## src/rtl/sram_ctrl_pkg.sv

```systemverilog
// Shared types and constants for the 32-bit host to 16-bit async SRAM controller.
package sram_ctrl_pkg;

  localparam int unsigned DEF_ADDR_W      = 18;
  localparam int unsigned DEF_WAIT_CYCLES = 1;

  localparam logic FIRST  = 1'b0;
  localparam logic SECOND = 1'b1;

  typedef enum logic [1:0] {
    IDLE,
    SETUP,
    STROBE,
    RECOV
  } state_t;

  typedef struct packed {
    logic        we;
    logic [31:0] wdata;
    logic [3:0]  be;
  } req_lat_t;

  // Reads always touch both halves; writes only the halves with a byte enabled.
  function automatic logic half_needed(logic we, logic [3:0] be, logic half);
    if (!we) return 1'b1;
    return (half == FIRST) ? (|be[3:2]) : (|be[1:0]);
  endfunction

endpackage

```

## src/rtl/sram_ctrl_stats.sv

```systemverilog
// Completed host read/write counters, wrapping at 2^32.
module sram_ctrl_stats (
  input  logic        clk,
  input  logic        rst,
  input  logic        rd_done,
  input  logic        wr_done,
  output logic [31:0] rd_cnt,
  output logic [31:0] wr_cnt
);

  always_ff @(posedge clk or posedge rst) begin
    if (rst) begin
      rd_cnt <= 32'd0;
      wr_cnt <= 32'd0;
    end else begin
      if (rd_done) rd_cnt <= rd_cnt + 32'd1;
      if (wr_done) wr_cnt <= wr_cnt + 32'd1;
    end
  end

endmodule

```

## src/rtl/sram_ctrl_16bit.sv

```systemverilog
// 32-bit host bus to 16-bit async SRAM controller, big-endian half split.
// Optional SRAM_CTRL_STATS_EN adds completed read/write counters.
module sram_ctrl_16bit
  import sram_ctrl_pkg::*;
#(
  parameter int unsigned ADDR_W      = DEF_ADDR_W,
  parameter int unsigned WAIT_CYCLES = DEF_WAIT_CYCLES
) (
  input  logic              clk,
  input  logic              rst,
  input  logic              req_valid,
  output logic              req_ready,
  input  logic              req_we,
  input  logic [ADDR_W-2:0] req_addr,
  input  logic [31:0]       req_wdata,
  input  logic [3:0]        req_be,
  output logic              rsp_valid,
  output logic [31:0]       rsp_rdata,
  output logic [ADDR_W-1:0] sram_addr,
  output logic [15:0]       sram_dq_o,
  output logic              sram_dq_oe,
  input  logic [15:0]       sram_dq_i,
  output logic              sram_cs_n,
  output logic              sram_oe_n,
  output logic              sram_we_n,
  output logic              sram_ub_n,
  output logic              sram_lb_n
`ifdef SRAM_CTRL_STATS_EN
  ,
  output logic [31:0]       stat_rd_cnt,
  output logic [31:0]       stat_wr_cnt
`endif
);

  localparam int unsigned CNT_W = (WAIT_CYCLES > 1) ? $clog2(WAIT_CYCLES) : 1;
  localparam logic [CNT_W-1:0] CNT_LOAD = CNT_W'(WAIT_CYCLES - 1);

  state_t            state, state_nxt;
  logic              half, half_nxt;
  logic [CNT_W-1:0]  cnt, cnt_nxt;
  req_lat_t          lat, lat_nxt;
  logic [ADDR_W-2:0] lat_addr, lat_addr_nxt;

  logic              req_ready_nxt;
  logic              rsp_valid_nxt;
  logic [31:0]       rsp_rdata_nxt;
  logic [ADDR_W-1:0] sram_addr_nxt;
  logic [15:0]       sram_dq_o_nxt;
  logic              sram_dq_oe_nxt;
  logic              sram_cs_n_nxt;
  logic              sram_oe_n_nxt;
  logic              sram_we_n_nxt;
  logic              sram_ub_n_nxt;
  logic              sram_lb_n_nxt;

  always_ff @(posedge clk or posedge rst) begin
    if (rst) begin
      state      <= IDLE;
      half       <= FIRST;
      cnt        <= '0;
      lat        <= '0;
      lat_addr   <= '0;
      req_ready  <= 1'b1;
      rsp_valid  <= 1'b0;
      rsp_rdata  <= 32'd0;
      sram_addr  <= '0;
      sram_dq_o  <= 16'd0;
      sram_dq_oe <= 1'b0;
      sram_cs_n  <= 1'b1;
      sram_oe_n  <= 1'b1;
      sram_we_n  <= 1'b1;
      sram_ub_n  <= 1'b1;
      sram_lb_n  <= 1'b1;
    end else begin
      state      <= state_nxt;
      half       <= half_nxt;
      cnt        <= cnt_nxt;
      lat        <= lat_nxt;
      lat_addr   <= lat_addr_nxt;
      req_ready  <= req_ready_nxt;
      rsp_valid  <= rsp_valid_nxt;
      rsp_rdata  <= rsp_rdata_nxt;
      sram_addr  <= sram_addr_nxt;
      sram_dq_o  <= sram_dq_o_nxt;
      sram_dq_oe <= sram_dq_oe_nxt;
      sram_cs_n  <= sram_cs_n_nxt;
      sram_oe_n  <= sram_oe_n_nxt;
      sram_we_n  <= sram_we_n_nxt;
      sram_ub_n  <= sram_ub_n_nxt;
      sram_lb_n  <= sram_lb_n_nxt;
    end
  end

  always_comb begin
    state_nxt      = state;
    half_nxt       = half;
    cnt_nxt        = cnt;
    lat_nxt        = lat;
    lat_addr_nxt   = lat_addr;
    req_ready_nxt  = 1'b0;
    rsp_valid_nxt  = 1'b0;
    rsp_rdata_nxt  = rsp_rdata;
    sram_addr_nxt  = sram_addr;
    sram_dq_o_nxt  = sram_dq_o;
    sram_dq_oe_nxt = 1'b0;
    sram_cs_n_nxt  = 1'b1;
    sram_oe_n_nxt  = 1'b1;
    sram_we_n_nxt  = 1'b1;
    sram_ub_n_nxt  = 1'b1;
    sram_lb_n_nxt  = 1'b1;

    unique case (state)
      IDLE: begin
        if (req_valid && req_ready) begin
          lat_nxt      = '{we: req_we, wdata: req_wdata, be: req_be};
          lat_addr_nxt = req_addr;
          if (half_needed(req_we, req_be, FIRST)) begin
            state_nxt = SETUP;
            half_nxt  = FIRST;
          end else if (half_needed(req_we, req_be, SECOND)) begin
            state_nxt = SETUP;
            half_nxt  = SECOND;
          end else begin
            // Empty write: one idle RECOV cycle, no strobes, then ack.
            state_nxt = RECOV;
            half_nxt  = SECOND;
          end
        end
      end
      SETUP: begin
        state_nxt = STROBE;
        cnt_nxt   = CNT_LOAD;
      end
      STROBE: begin
        if (cnt == '0) begin
          state_nxt = RECOV;
          if (!lat.we) begin
            if (half == FIRST) rsp_rdata_nxt[31:16] = sram_dq_i;
            else               rsp_rdata_nxt[15:0]  = sram_dq_i;
          end
        end else begin
          cnt_nxt = cnt - CNT_W'(1);
        end
      end
      RECOV: begin
        if ((half == FIRST) && half_needed(lat.we, lat.be, SECOND)) begin
          state_nxt = SETUP;
          half_nxt  = SECOND;
        end else begin
          state_nxt     = IDLE;
          rsp_valid_nxt = 1'b1;
        end
      end
      default: state_nxt = IDLE;
    endcase

    // Pad values for the cycle being entered.
    case (state_nxt)
      IDLE: req_ready_nxt = 1'b1;
      SETUP, STROBE: begin
        sram_addr_nxt = {lat_addr_nxt, half_nxt};
        sram_cs_n_nxt = 1'b0;
        if (lat_nxt.we) begin
          sram_dq_oe_nxt = 1'b1;
          sram_we_n_nxt  = (state_nxt != STROBE);
          sram_dq_o_nxt  = (half_nxt == FIRST) ? lat_nxt.wdata[31:16] : lat_nxt.wdata[15:0];
          sram_ub_n_nxt  = ~((half_nxt == FIRST) ? lat_nxt.be[3] : lat_nxt.be[1]);
          sram_lb_n_nxt  = ~((half_nxt == FIRST) ? lat_nxt.be[2] : lat_nxt.be[0]);
        end else begin
          sram_oe_n_nxt = 1'b0;
          sram_ub_n_nxt = 1'b0;
          sram_lb_n_nxt = 1'b0;
        end
      end
      RECOV: sram_dq_oe_nxt = lat.we && (state == STROBE);
      default: ;
    endcase
  end

`ifdef SRAM_CTRL_STATS_EN
  logic done_rd, done_wr;
  assign done_rd = rsp_valid_nxt && !lat.we;
  assign done_wr = rsp_valid_nxt && lat.we;

  sram_ctrl_stats u_stats (
    .clk     (clk),
    .rst     (rst),
    .rd_done (done_rd),
    .wr_done (done_wr),
    .rd_cnt  (stat_rd_cnt),
    .wr_cnt  (stat_wr_cnt)
  );
`endif

endmodule

```

## config.mk

```make
export PLATFORM = asap7
export DESIGN_NAME = sram_ctrl_16bit
export DESIGN_NICKNAME = d
export VERILOG_FILES = /design/src/rtl/sram_ctrl_pkg.sv /design/src/rtl/sram_ctrl_stats.sv /design/src/rtl/sram_ctrl_16bit.sv
export SDC_FILE = /design/constraint.sdc
export NUM_CORES = 1
export LEC_CHECK = 0
export BUFFER_PORTS_ARGS = -buffer_cell BUFx2_ASAP7_75t_R
export CORE_MARGIN = 1
export CORE_UTILIZATION = 54
export CORNER = WC
export DETAILED_ROUTE_END_ITERATION = 8
export GPL_TIMING_DRIVEN = 0
export PLACE_DENSITY = 0.8
export SETUP_SLACK_MARGIN = 50.0
export SLEW_MARGIN = 20
export SYNTH_ARGS = -nofsm -noshare
export SYNTH_HDL_FRONTEND = slang
export SYNTH_SLANG_ARGS = --single-unit
export TNS_END_PERCENT = 50
```

## constraint.sdc

```tcl
# times in ps, capacitances in fF
create_clock -name clk -period 1260 [get_ports clk]
set_clock_uncertainty 20 [all_clocks]
set_input_delay 126 -clock clk [delete_from_list [all_inputs] [get_ports clk]]
set_output_delay 126 -clock clk [all_outputs]
set_load 0.5 [all_outputs]
```

==> run_results.csv, run 1 <==
group,metric,value,unit
outcome,outcome,"finished, final reports clean",
final_layout,fin_util,72.1,%
routing,drc,0,
cts,cts-hold-fix-buffers,0,
setup_path,path_cells,"INVx1 -> OR4x1 -> AOI221x1 -> INVx2 -> BUFx6f -> OR3x1 -> OAI21x1 -> AO21x2",
sta,worst_hold_slack,17.4,ps
sta,slew_headroom,31.8,%
power,peakVddDrop,1380,µV
final_layout,drive_above_1_share,39.5,%
sta,fmax,1680,MHz
setup_path,worstSetupEndpointType,"register",
place,dpl.hpwl,1.35,mm
floorplanning,die_x,14.7,µm
final_layout,layout_common_cells,"BUFx2 (169), DFFASRHQNx1 (131), TIEHIx1 (131)",
global_routing,grt_max_degree,34,
cts,root_buffer,"BUFx4",
final_layout,fill_cells,814,
logic_synthesis,synth-seq-cells,131,
setup_path,worstPathArrival,663,ps
logic_synthesis,ys_types,28,
setup_path,crit_buf_inv,3,
logic_synthesis,ys.flop_type,"DFFASRHQNx1",
final_layout,final_common_cell,"BUFx2",
routing,wl_m2,598,µm
sta,finalHoldViolations,0,
logic_synthesis,yosysWarnings,1,
routing,drt-initial-drc-count,188,
routing,avgViaCountPerCell,6.27,
setup_path,crit_type,"reg -> reg",
global_routing,grt_overflow,0,
routing,route.m3.wl,867,µm
sta,post-route-period-util,47.2,%
logic_synthesis,synth_compound_area_share,16.8,%
cts,cts_resized,0,
setup_path,worst_path_largest_cell_delay,122,ps
setup_path,start_kind,"register",
sta,fin_crit,595,ps
logic_synthesis,syn-mean-instance-area,0.152,µm²
logic_synthesis,synthAdderAreaFrac,0,%
setup_path,critical-path-top-delay-family,"compound AO/OA/AOI/OAI gates",
logic_synthesis,synth_xor_xnor_area_share,0,%
power,p_leak,1070,nW
routing,ant_nets,0,
cts,h-tree-depth,4,
final_layout,multi_input_area,30.4,µm²
sta,worst_pin_slew,218,ps
sta,tns,0,ps
floorplanning,core_area,156,µm²
floorplanning,die_h,14.7,µm
min_path,min_path_type,"in -> reg",
routing,vias,6115,
logic_synthesis,synth_comb_area_leader,"simple AND/OR/NAND/NOR gates",
cts,cts.reportedPaths.clkPinSlew,22,ps
routing,wl,1.79,mm
cts,clock_path_buffers,2,
final_layout,area_growth,30.2,%
sta,rsz0062_at_grt,"no",
floorplanning,die_area,215,µm²
logic_synthesis,synth_seq_area_share,57.4,%
power,power_density,4680,nW/µm²
sta,setup_viol,0,
global_routing,grt_pass1_wl,2.86,mm
logic_synthesis,syn_inst,571,
cts,cts_tree,"done",
floorplanning,pin_count,147,
final_layout,num_antenna_cells,0,
global_routing,grt_usage,10.5,%
final_layout,fin_area,113,µm²
cts,post_cts.repair.setup_buffers,0,
power,total_power,0.528,mW
place,place_area,107,µm²
cts,cts_made_buffers,17,
routing,wire_per_inst,1.83,µm
setup_path,cp_max_fo,10,
logic_synthesis,synth_simple_gate_area_share,18.3,%
cts,insertion_delay,121,ps
flow_run,max_cap_viol_count,0,
final_layout,finalNetCount,944,
sta,slew_violations,0,
place,gp_congestion,0.586,
cts,clock-sinks,131,
routing,wl_m4,206,µm
floorplanning,rows,46,
logic_synthesis,synth-async-reset-ratio,100,%
final_layout,seq_area,49.7,µm²
place,port_buffers,146,
routing,first_pass_iters,4,
global_routing,grt_pass1_vias,5892,
setup_path,slowest_stage,"DFFASRHQNx1",
setup_path,required,1328,ps
logic_synthesis,synth_area,86.6,µm²
floorplanning,floorplan.initialDensity,55.4,%
[routing by layer]
metal	part of all wire [%]	global-route usage (%)
M5	6.4	4.77
M7	0	0
M4	12	3.11
M3	49	20.7
M2	33	23.1
M6	0	0
[path summary, 6_finish.rpt]
path / from / to / slack (ps) / depth (start not counted)
min in group asynchronous: rst / rsp_rdata[23] / 30 / 3
hold reg to reg: sram_addr[6] / sram_addr[6] / 84 / 2
setup reg to reg: state[0] / sram_lb_n / 665 / 8
max in group asynchronous: rst / sram_cs_n / 1034 / 5
hold / removal: req_wdata[25] / lat[29] / 17 / 2
setup / recovery: state[0] / sram_lb_n / 665 / 8
[kinds of logic after synthesis]
group,count (synthesis)
AOI/OAI and AO/OA,146
and+or+nand+nor,177
DFF,131
other,1
buffers and inverters,116
[registers in the layout (all words and copies together) (netlist names)]
| register | count |
|---|---|
| lat | 37 |
| rsp_valid | 1 |
| state | 2 |
| sram_ub_n | 1 |
| req_ready | 1 |
| lat_addr | 17 |
| sram_we_n | 1 |
| sram_lb_n | 1 |
| sram_cs_n | 1 |
| sram_dq_oe | 1 |
| sram_oe_n | 1 |
| sram_dq_o | 16 |
| rsp_rdata | 32 |
| sram_addr | 18 |
| half | 1 |
[cell type report]
cell class / instances / area share (%)
flip-flops and latches: 131 / 44.1
multi-input cells: 323 / 27.0
repair buffers: 151 / 10.6
tie cells: 131 / 5.09
clock buffers: 28 / 4.83
inverters: 84 / 3.38
plain buffers: 32 / 2.41
well taps: 92 / 2.38
clock inverters: 4 / 0.285
[power breakdown]
part | internal [mW] | switching [mW] | total (mW)
clock network | 0.0701 | 0.0368 | 0.107
logic | 0.126 | 0.0970 | 0.224
registers | 0.172 | 0.0245 | 0.197
[worst register-to-register path: cells and delay by family (launching register included)]
family                 cells  stage delay [ps]
AO/OA/AOI/OAI              3              161
buffers and inverters      3              130
flip-flops                 1              122
AND/OR/NAND/NOR            2              130
[through the flow]
step / setup WS, ps / cells
2_1_floorplan: 304 / 701
3_3_place_gp: 91.1 / 939
3_5_place_dp: 648 / 943
4_1_cts: 665 / 975
5_1_grt: 640 / 976
6_report: 665 / 976
[synthesized netlist by cell type, drive strengths merged (4+ instances only)]
master	number	share of area, %
AND3	4	0.42
INV	84	4.3
DFFASRHQN	131	57
NOR2	70	7.1
OR2	36	3.6
NAND2	22	2.2
OR3	20	2.0
AND2	22	2.3
BUF	32	3.1
OA21	50	5.9
AO21	70	7.1
OA211	17	2.3
Power figures use the tool's default switching activity.
==> inputs of run 2 (changes only) <==
--- a/config.mk
+++ b/config.mk
@@ -7,11 +7,11 @@
 export LEC_CHECK = 0
 export BUFFER_PORTS_ARGS = -buffer_cell BUFx2_ASAP7_75t_R
 export CORE_MARGIN = 1
-export CORE_UTILIZATION = 54
+export CORE_UTILIZATION = 50
 export CORNER = WC
 export DETAILED_ROUTE_END_ITERATION = 8
 export GPL_TIMING_DRIVEN = 0
-export PLACE_DENSITY = 0.8
+export PLACE_DENSITY = 0.78
 export SETUP_SLACK_MARGIN = 50.0
 export SLEW_MARGIN = 20
 export SYNTH_ARGS = -nofsm -noshare
==> constraint.sdc (replaced) <==
# times in ps, capacitances in fF
create_clock -name clk -period 480 [get_ports clk]
set_clock_uncertainty 20 [all_clocks]
set_input_delay 48 -clock clk [delete_from_list [all_inputs] [get_ports clk]]
set_output_delay 48 -clock clk [all_outputs]
set_load 0.5 [all_outputs]
==> run_results.csv, run 2 (synthesis gave the netlist of run 1 again) <==
group,metric,value,unit
outcome,outcome,"complete, but fails checks",
outcome,failed_checks,"setup timing",
cts,root_buffer,"BUFx4",
min_path,min_from,"req_we",
setup_path,reg2reg_from,"req_ready",
power,power_density,11500,nW/µm²
final_layout,layout_common_cells,"BUFx2 (348), DFFASRHQNx1 (131), TIEHIx1 (131)",
cts,cts_tree,"done",
min_path,min_path_type,"in -> reg",
sta,setup_viol,7,
final_layout,fill_cells,761,
global_routing,grt_pass1_wl,3.42,mm
cts,h-tree-depth,4,
setup_path,crit_type,"reg -> reg",
setup_path,crit_top_cell,"BUFx3",
floorplanning,die_h,15.2,µm
cts,clock_path_buffers,2,
global_routing,grt_overflow,0,
routing,avgViaCountPerCell,6.10,
power,p_leak,1440,nW
cts,cts_made_buffers,17,
cts,insertion_delay,121,ps
final_layout,regMostFlops,"lat",
routing,vias,7316,
sta,finalHoldViolations,0,
power,peakVddDrop,4510,µV
setup_path,r2r_cells,8,
min_path,hold_depth,5,
routing,wire_per_inst,1.79,µm
floorplanning,pin_count,147,
setup_path,required,570,ps
setup_path,regToRegSetupSlack,-3,ps
routing,wl,2.15,mm
sta,fmax,2070,MHz
sta,tns,-12.3,ps
setup_path,rr_endpoint,"sram_dq_o[12]",
sta,slew_violations,0,
final_layout,seq_area,49.7,µm²
routing,first_pass_iters,4,
place,dpl.hpwl,1.34,mm
final_layout,top_regs,"lat: 37 flops, rsp_rdata: 32 flops, sram_addr: 18 flops",
setup_path,worst_path_largest_cell_delay,92,ps
final_layout,drive_above_1_share,52.9,%
sta,setup_ws,-3.39,ps
routing,drt-initial-drc-count,171,
setup_path,slowest_stage,"DFFASRHQNx1",
global_routing,grt_usage,11.5,%
global_routing,grt_max_degree,58,
setup_path,path_cells,"BUFx3 -> INVx4 -> AND5x2 -> AOI221x1 -> BUFx3 -> OR3x1 -> OA211x2 -> OR2x2",
floorplanning,core_area,170,µm²
setup_path,worstPathArrival,573,ps
final_layout,largest_reg_flops,37,
place,port_buffers,146,
floorplanning,floorplan.initialDensity,50.9,%
floorplanning,die_area,230,µm²
min_path,hold_end,"lat[36]",
sta,rsz0062_at_grt,"yes",
setup_path,worstSetupEndpointType,"register",
flow_run,max_cap_viol_count,0,
sta,fin_crit,483,ps
global_routing,grt_pass1_vias,7152,
floorplanning,die_x,15.2,µm
sta,slew_headroom,34.5,%
final_layout,multi_input_area,31.4,µm²
floorplanning,rows,48,
routing,ant_nets,0,
final_layout,area_growth,53.0,%
routing,drc,0,
place,gp_congestion,0.574,
final_layout,final_common_cell,"BUFx2",
setup_path,cp_max_fo,6,
final_layout,finalNetCount,1167,
sta,worst_pin_slew,210,ps
sta,worst_hold_slack,5.34,ps
setup_path,start_kind,"register",
cts,clock-sinks,131,
cts,cts.reportedPaths.clkPinSlew,20,ps
final_layout,num_antenna_cells,0,
sta,post-route-period-util,101,%
## run 2: cell types whose count changed in the layout (fill, tap and decap cells not counted), sizes merged
cell  before  now
BUF      211  434
INV       88   85
## run 2: routing by layer
metal  vias up  wire, µm  track usage [%]
M3         570      1120             25.0
M4          91       236             3.64
M5           0        79             3.55
M1        2722         -                -
M7           -         0                0
M2        3933       708             24.0
M6           0         0                0
## run 2: metrics by stage
stage | cells | power, mW | utilization [%] | setup slack (ps) | area (µm²)
floorplan | 701 | 0.961 | - | -49.3 | 92.3
CTS | 1186 | 1.47 | 75.7 | -4.03 | 129
detailed placement | 945 | 1.11 | 62.7 | -111 | 107
global placement | 943 | 1.09 | 62.2 | -101 | 106
global route | 1200 | 1.57 | 77.9 | -14.4 | 132
finish | 1200 | 1.52 | 77.9 | -3.39 | 132
## run 2: area by class of cell
cell class	count	share of cell area, %
inverter	84	2.93
buffer	32	3.26
sequential	131	37.5
clock buffer	28	3.95
tie	131	4.33
clock inverter	1	0.0550
multi-input combinational	323	23.7
timing repair buffer	374	22.2
tap	96	2.11
## run 2: timing repair
item                                   CTS  global route
setup endpoints to repair              109            81
hold buffers                           191             1
setup buffers                           18            11
resized for setup                       37            59
pin swaps                                3             9
endpoints found under the hold margin  178             1
cloned                                   3             2
## run 2: report_power, final
group	total [mW]	internal, mW	switching, mW
Sequential	0.520	0.453	0.0675
Clock	0.266	0.174	0.0917
Combinational	0.735	0.436	0.298
## run 2: worst max path at each step
stage | from | end | slack, ps | depth (start not counted)
floorplan | state[1] | sram_lb_n | -49 | 8
global placement | state[0] | sram_lb_n | -101 | 8
detailed placement | state[1] | sram_lb_n | -111 | 8
CTS | req_ready | sram_lb_n | -4 | 8
global route | state[1] | sram_dq_o[15] | -14 | 9
finish | req_ready | sram_dq_o[12] | -3 | 8
## run 2: critical path: cells and delay by family (launching register included)
family	cells	cell delay, ps
AO/OA/AOI/OAI	2	101
flip-flops	1	92
buffers and inverters	3	115
AND/OR/NAND/NOR	3	142
==> inputs of run 3 (changes only) <==
--- a/config.mk
+++ b/config.mk
@@ -7,11 +7,11 @@
 export LEC_CHECK = 0
 export BUFFER_PORTS_ARGS = -buffer_cell BUFx2_ASAP7_75t_R
 export CORE_MARGIN = 1
-export CORE_UTILIZATION = 50
+export CORE_UTILIZATION = 49
 export CORNER = WC
 export DETAILED_ROUTE_END_ITERATION = 8
 export GPL_TIMING_DRIVEN = 0
-export PLACE_DENSITY = 0.78
+export PLACE_DENSITY = 0.77
 export SETUP_SLACK_MARGIN = 50.0
 export SLEW_MARGIN = 20
 export SYNTH_ARGS = -nofsm -noshare
==> run_results.csv, run 3 (synthesis gave the netlist of run 1 again) <==
group,metric,value,unit
setup_path,required,573,ps
final_layout,seq_area,49.7,µm²
global_routing,grt_pass1_vias,7128,
floorplanning,die_area,234,µm²
setup_path,cp_max_fo,6,
place,dp_slack,-107,ps
sta,fin_crit,483,ps
setup_path,rr_endpoint,"sram_dq_o[10]",
floorplanning,die_h,15.3,µm
final_layout,num_antenna_cells,0,
outcome,failed_checks,"setup timing",
final_layout,finalNetCount,1171,
global_routing,grt_overflow,0,
setup_path,start_kind,"register",
power,power_density,11600,nW/µm²
final_layout,drive_above_1_share,52.9,%
place,dpl.hpwl,1.35,mm
sta,post-route-period-util,101,%
place,gp_congestion,0.565,
final_layout,fill_cells,734,
power,peakVddDrop,3640,µV
place,port_buffers,146,
min_path,min_path_type,"in -> reg",
cts,clock_path_buffers,2,
power,p_leak,1430,nW
routing,wl_m2,687,µm
sta,slew_headroom,55.7,%
floorplanning,rows,48,
cts,cts_made_buffers,17,
floorplanning,core_area,171,µm²
cts,cts.reportedPaths.clkPinSlew,22,ps
power,total_power,1.55,mW
flow_run,max_cap_viol_count,0,
cts,root_buffer,"BUFx4",
final_layout,fin_area,133,µm²
outcome,outcome,"complete, but fails checks",
sta,rsz0062_at_grt,"yes",
setup_path,reg2reg_from,"state[1]",
final_layout,layout_common_cells,"BUFx2 (363), DFFASRHQNx1 (131), TIEHIx1 (131)",
global_routing,grt_max_degree,59,
setup_path,worstPathArrival,575,ps
sta,worst_pin_slew,142,ps
setup_path,crit_cells,9,
final_layout,multi_input_area,31.1,µm²
sta,setup_ws,-2.94,ps
place,place_area,107,µm²
sta,setup_viol,6,
cts,insertion_delay,122,ps
routing,drt-initial-drc-count,113,
routing,ant_nets,0,
routing,avgViaCountPerCell,5.95,
sta,fmax,2070,MHz
setup_path,slowest_stage,"DFFASRHQNx1",
global_routing,grt_usage,11.4,%
setup_path,crit_buf_inv,3,
setup_path,path_cells,"BUFx3 -> AND2x4 -> AND3x4 -> BUFx6f -> BUFx4f -> AND2x2 -> OR3x1 -> OA211x2 -> OR2x2",
setup_path,crit_type,"reg -> reg",
global_routing,grt_pass1_wl,3.39,mm
routing,wl,2.13,mm
final_layout,regMostFlops,"lat",
final_layout,final_common_cell,"BUFx2",
cts,clock-sinks,131,
sta,slew_violations,0,
routing,vias,7187,
routing,drc,0,
final_layout,largest_reg_flops,37,
setup_path,worst_path_largest_cell_delay,96,ps
routing,first_pass_iters,4,
routing,route.m3.wl,1.13,mm
routing,wire_per_inst,1.76,µm
cts,h-tree-depth,4,
setup_path,critical-path-top-delay-family,"simple AND/OR/NAND/NOR gates",
setup_path,r2r_cells,9,
min_path,hold_depth,5,
final_layout,top_regs,"lat: 37 flops, rsp_rdata: 32 flops, sram_addr: 18 flops",
min_path,hold_end,"lat[30]",
routing,wl_m4,234,µm
setup_path,regToRegSetupSlack,-3,ps
floorplanning,pin_count,147,
floorplanning,floorplan.initialDensity,50.5,%
min_path,min_from,"req_wdata[26]",
floorplanning,die_x,15.3,µm
cts,cts_tree,"done",
setup_path,worstSetupEndpointType,"register",
sta,finalHoldViolations,0,
final_layout,area_growth,53.7,%
-- run 3: what timing repair did --
action / 4_1_cts / 5_1_grt
hold endpoints to repair: 177 / 6
resized for setup: 41 / 52
setup endpoints to repair: 102 / 74
pin swaps: 3 / 9
cloned: 2 / 3
setup buffers: 22 / 9
hold buffers: 191 / 3
-- run 3: metal layers --
layer  global-route usage, %  up-vias  share of wire, %
M1                         -     2733                 -
M2                      23.9     3832                32
M3                      24.7      533                53
M4                      3.87       89                11
M5                      2.99        0               3.4
M6                         0        0                 0
M7                         0        -                 0
-- run 3: worst max-delay path by stage --
stage | from | end
floorplan | state[1] | sram_lb_n
finish | state[1] | sram_dq_o[10]
detailed placement | state[0] | sram_lb_n
global route | state[1] | sram_ub_n
CTS | state[1] | sram_lb_n
global placement | state[0] | sram_ub_n
-- run 3: where the power goes --
group | internal, mW | total [mW] | leakage, nW | switching, mW
registers | 0.452 | 0.519 | 326 | 0.0659
clock network | 0.177 | 0.275 | 112 | 0.0980
logic | 0.451 | 0.756 | 989 | 0.304
-- run 3: tightest hold or removal path, cell delays in order --
cell and delay [ps]:
BUFx2 23, BUFx2 26, BUFx2 27, AO21x1 31
BUFx2 28
-- run 3: final cells by class --
cell class,count,area share (%)
Clock buffer,28,3.93
Multi-Input combinational cell,323,23.4
Sequential cell,131,37.3
Clock inverter,4,0.263
Timing Repair Buffer,378,22.4
Tie cell,131,4.31
Inverter,84,2.93
Tap cell,96,2.10
Buffer,32,3.34
-- run 3: through the flow --
stage / cells / setup TNS [ps] / utilization [%] / hold slack [ps]
final: 1207 / -10.2 / 77.6 / 17.2
after global routing: 1207 / -219 / 77.6 / 12.3
after global placement: 943 / -1854 / 61.7 / 67.2
after CTS: 1192 / -0.733 / 75.5 / 0.825
after floorplan: 701 / -515 / - / 41.2
after detailed placement: 945 / -2069 / 62.2 / 50.0
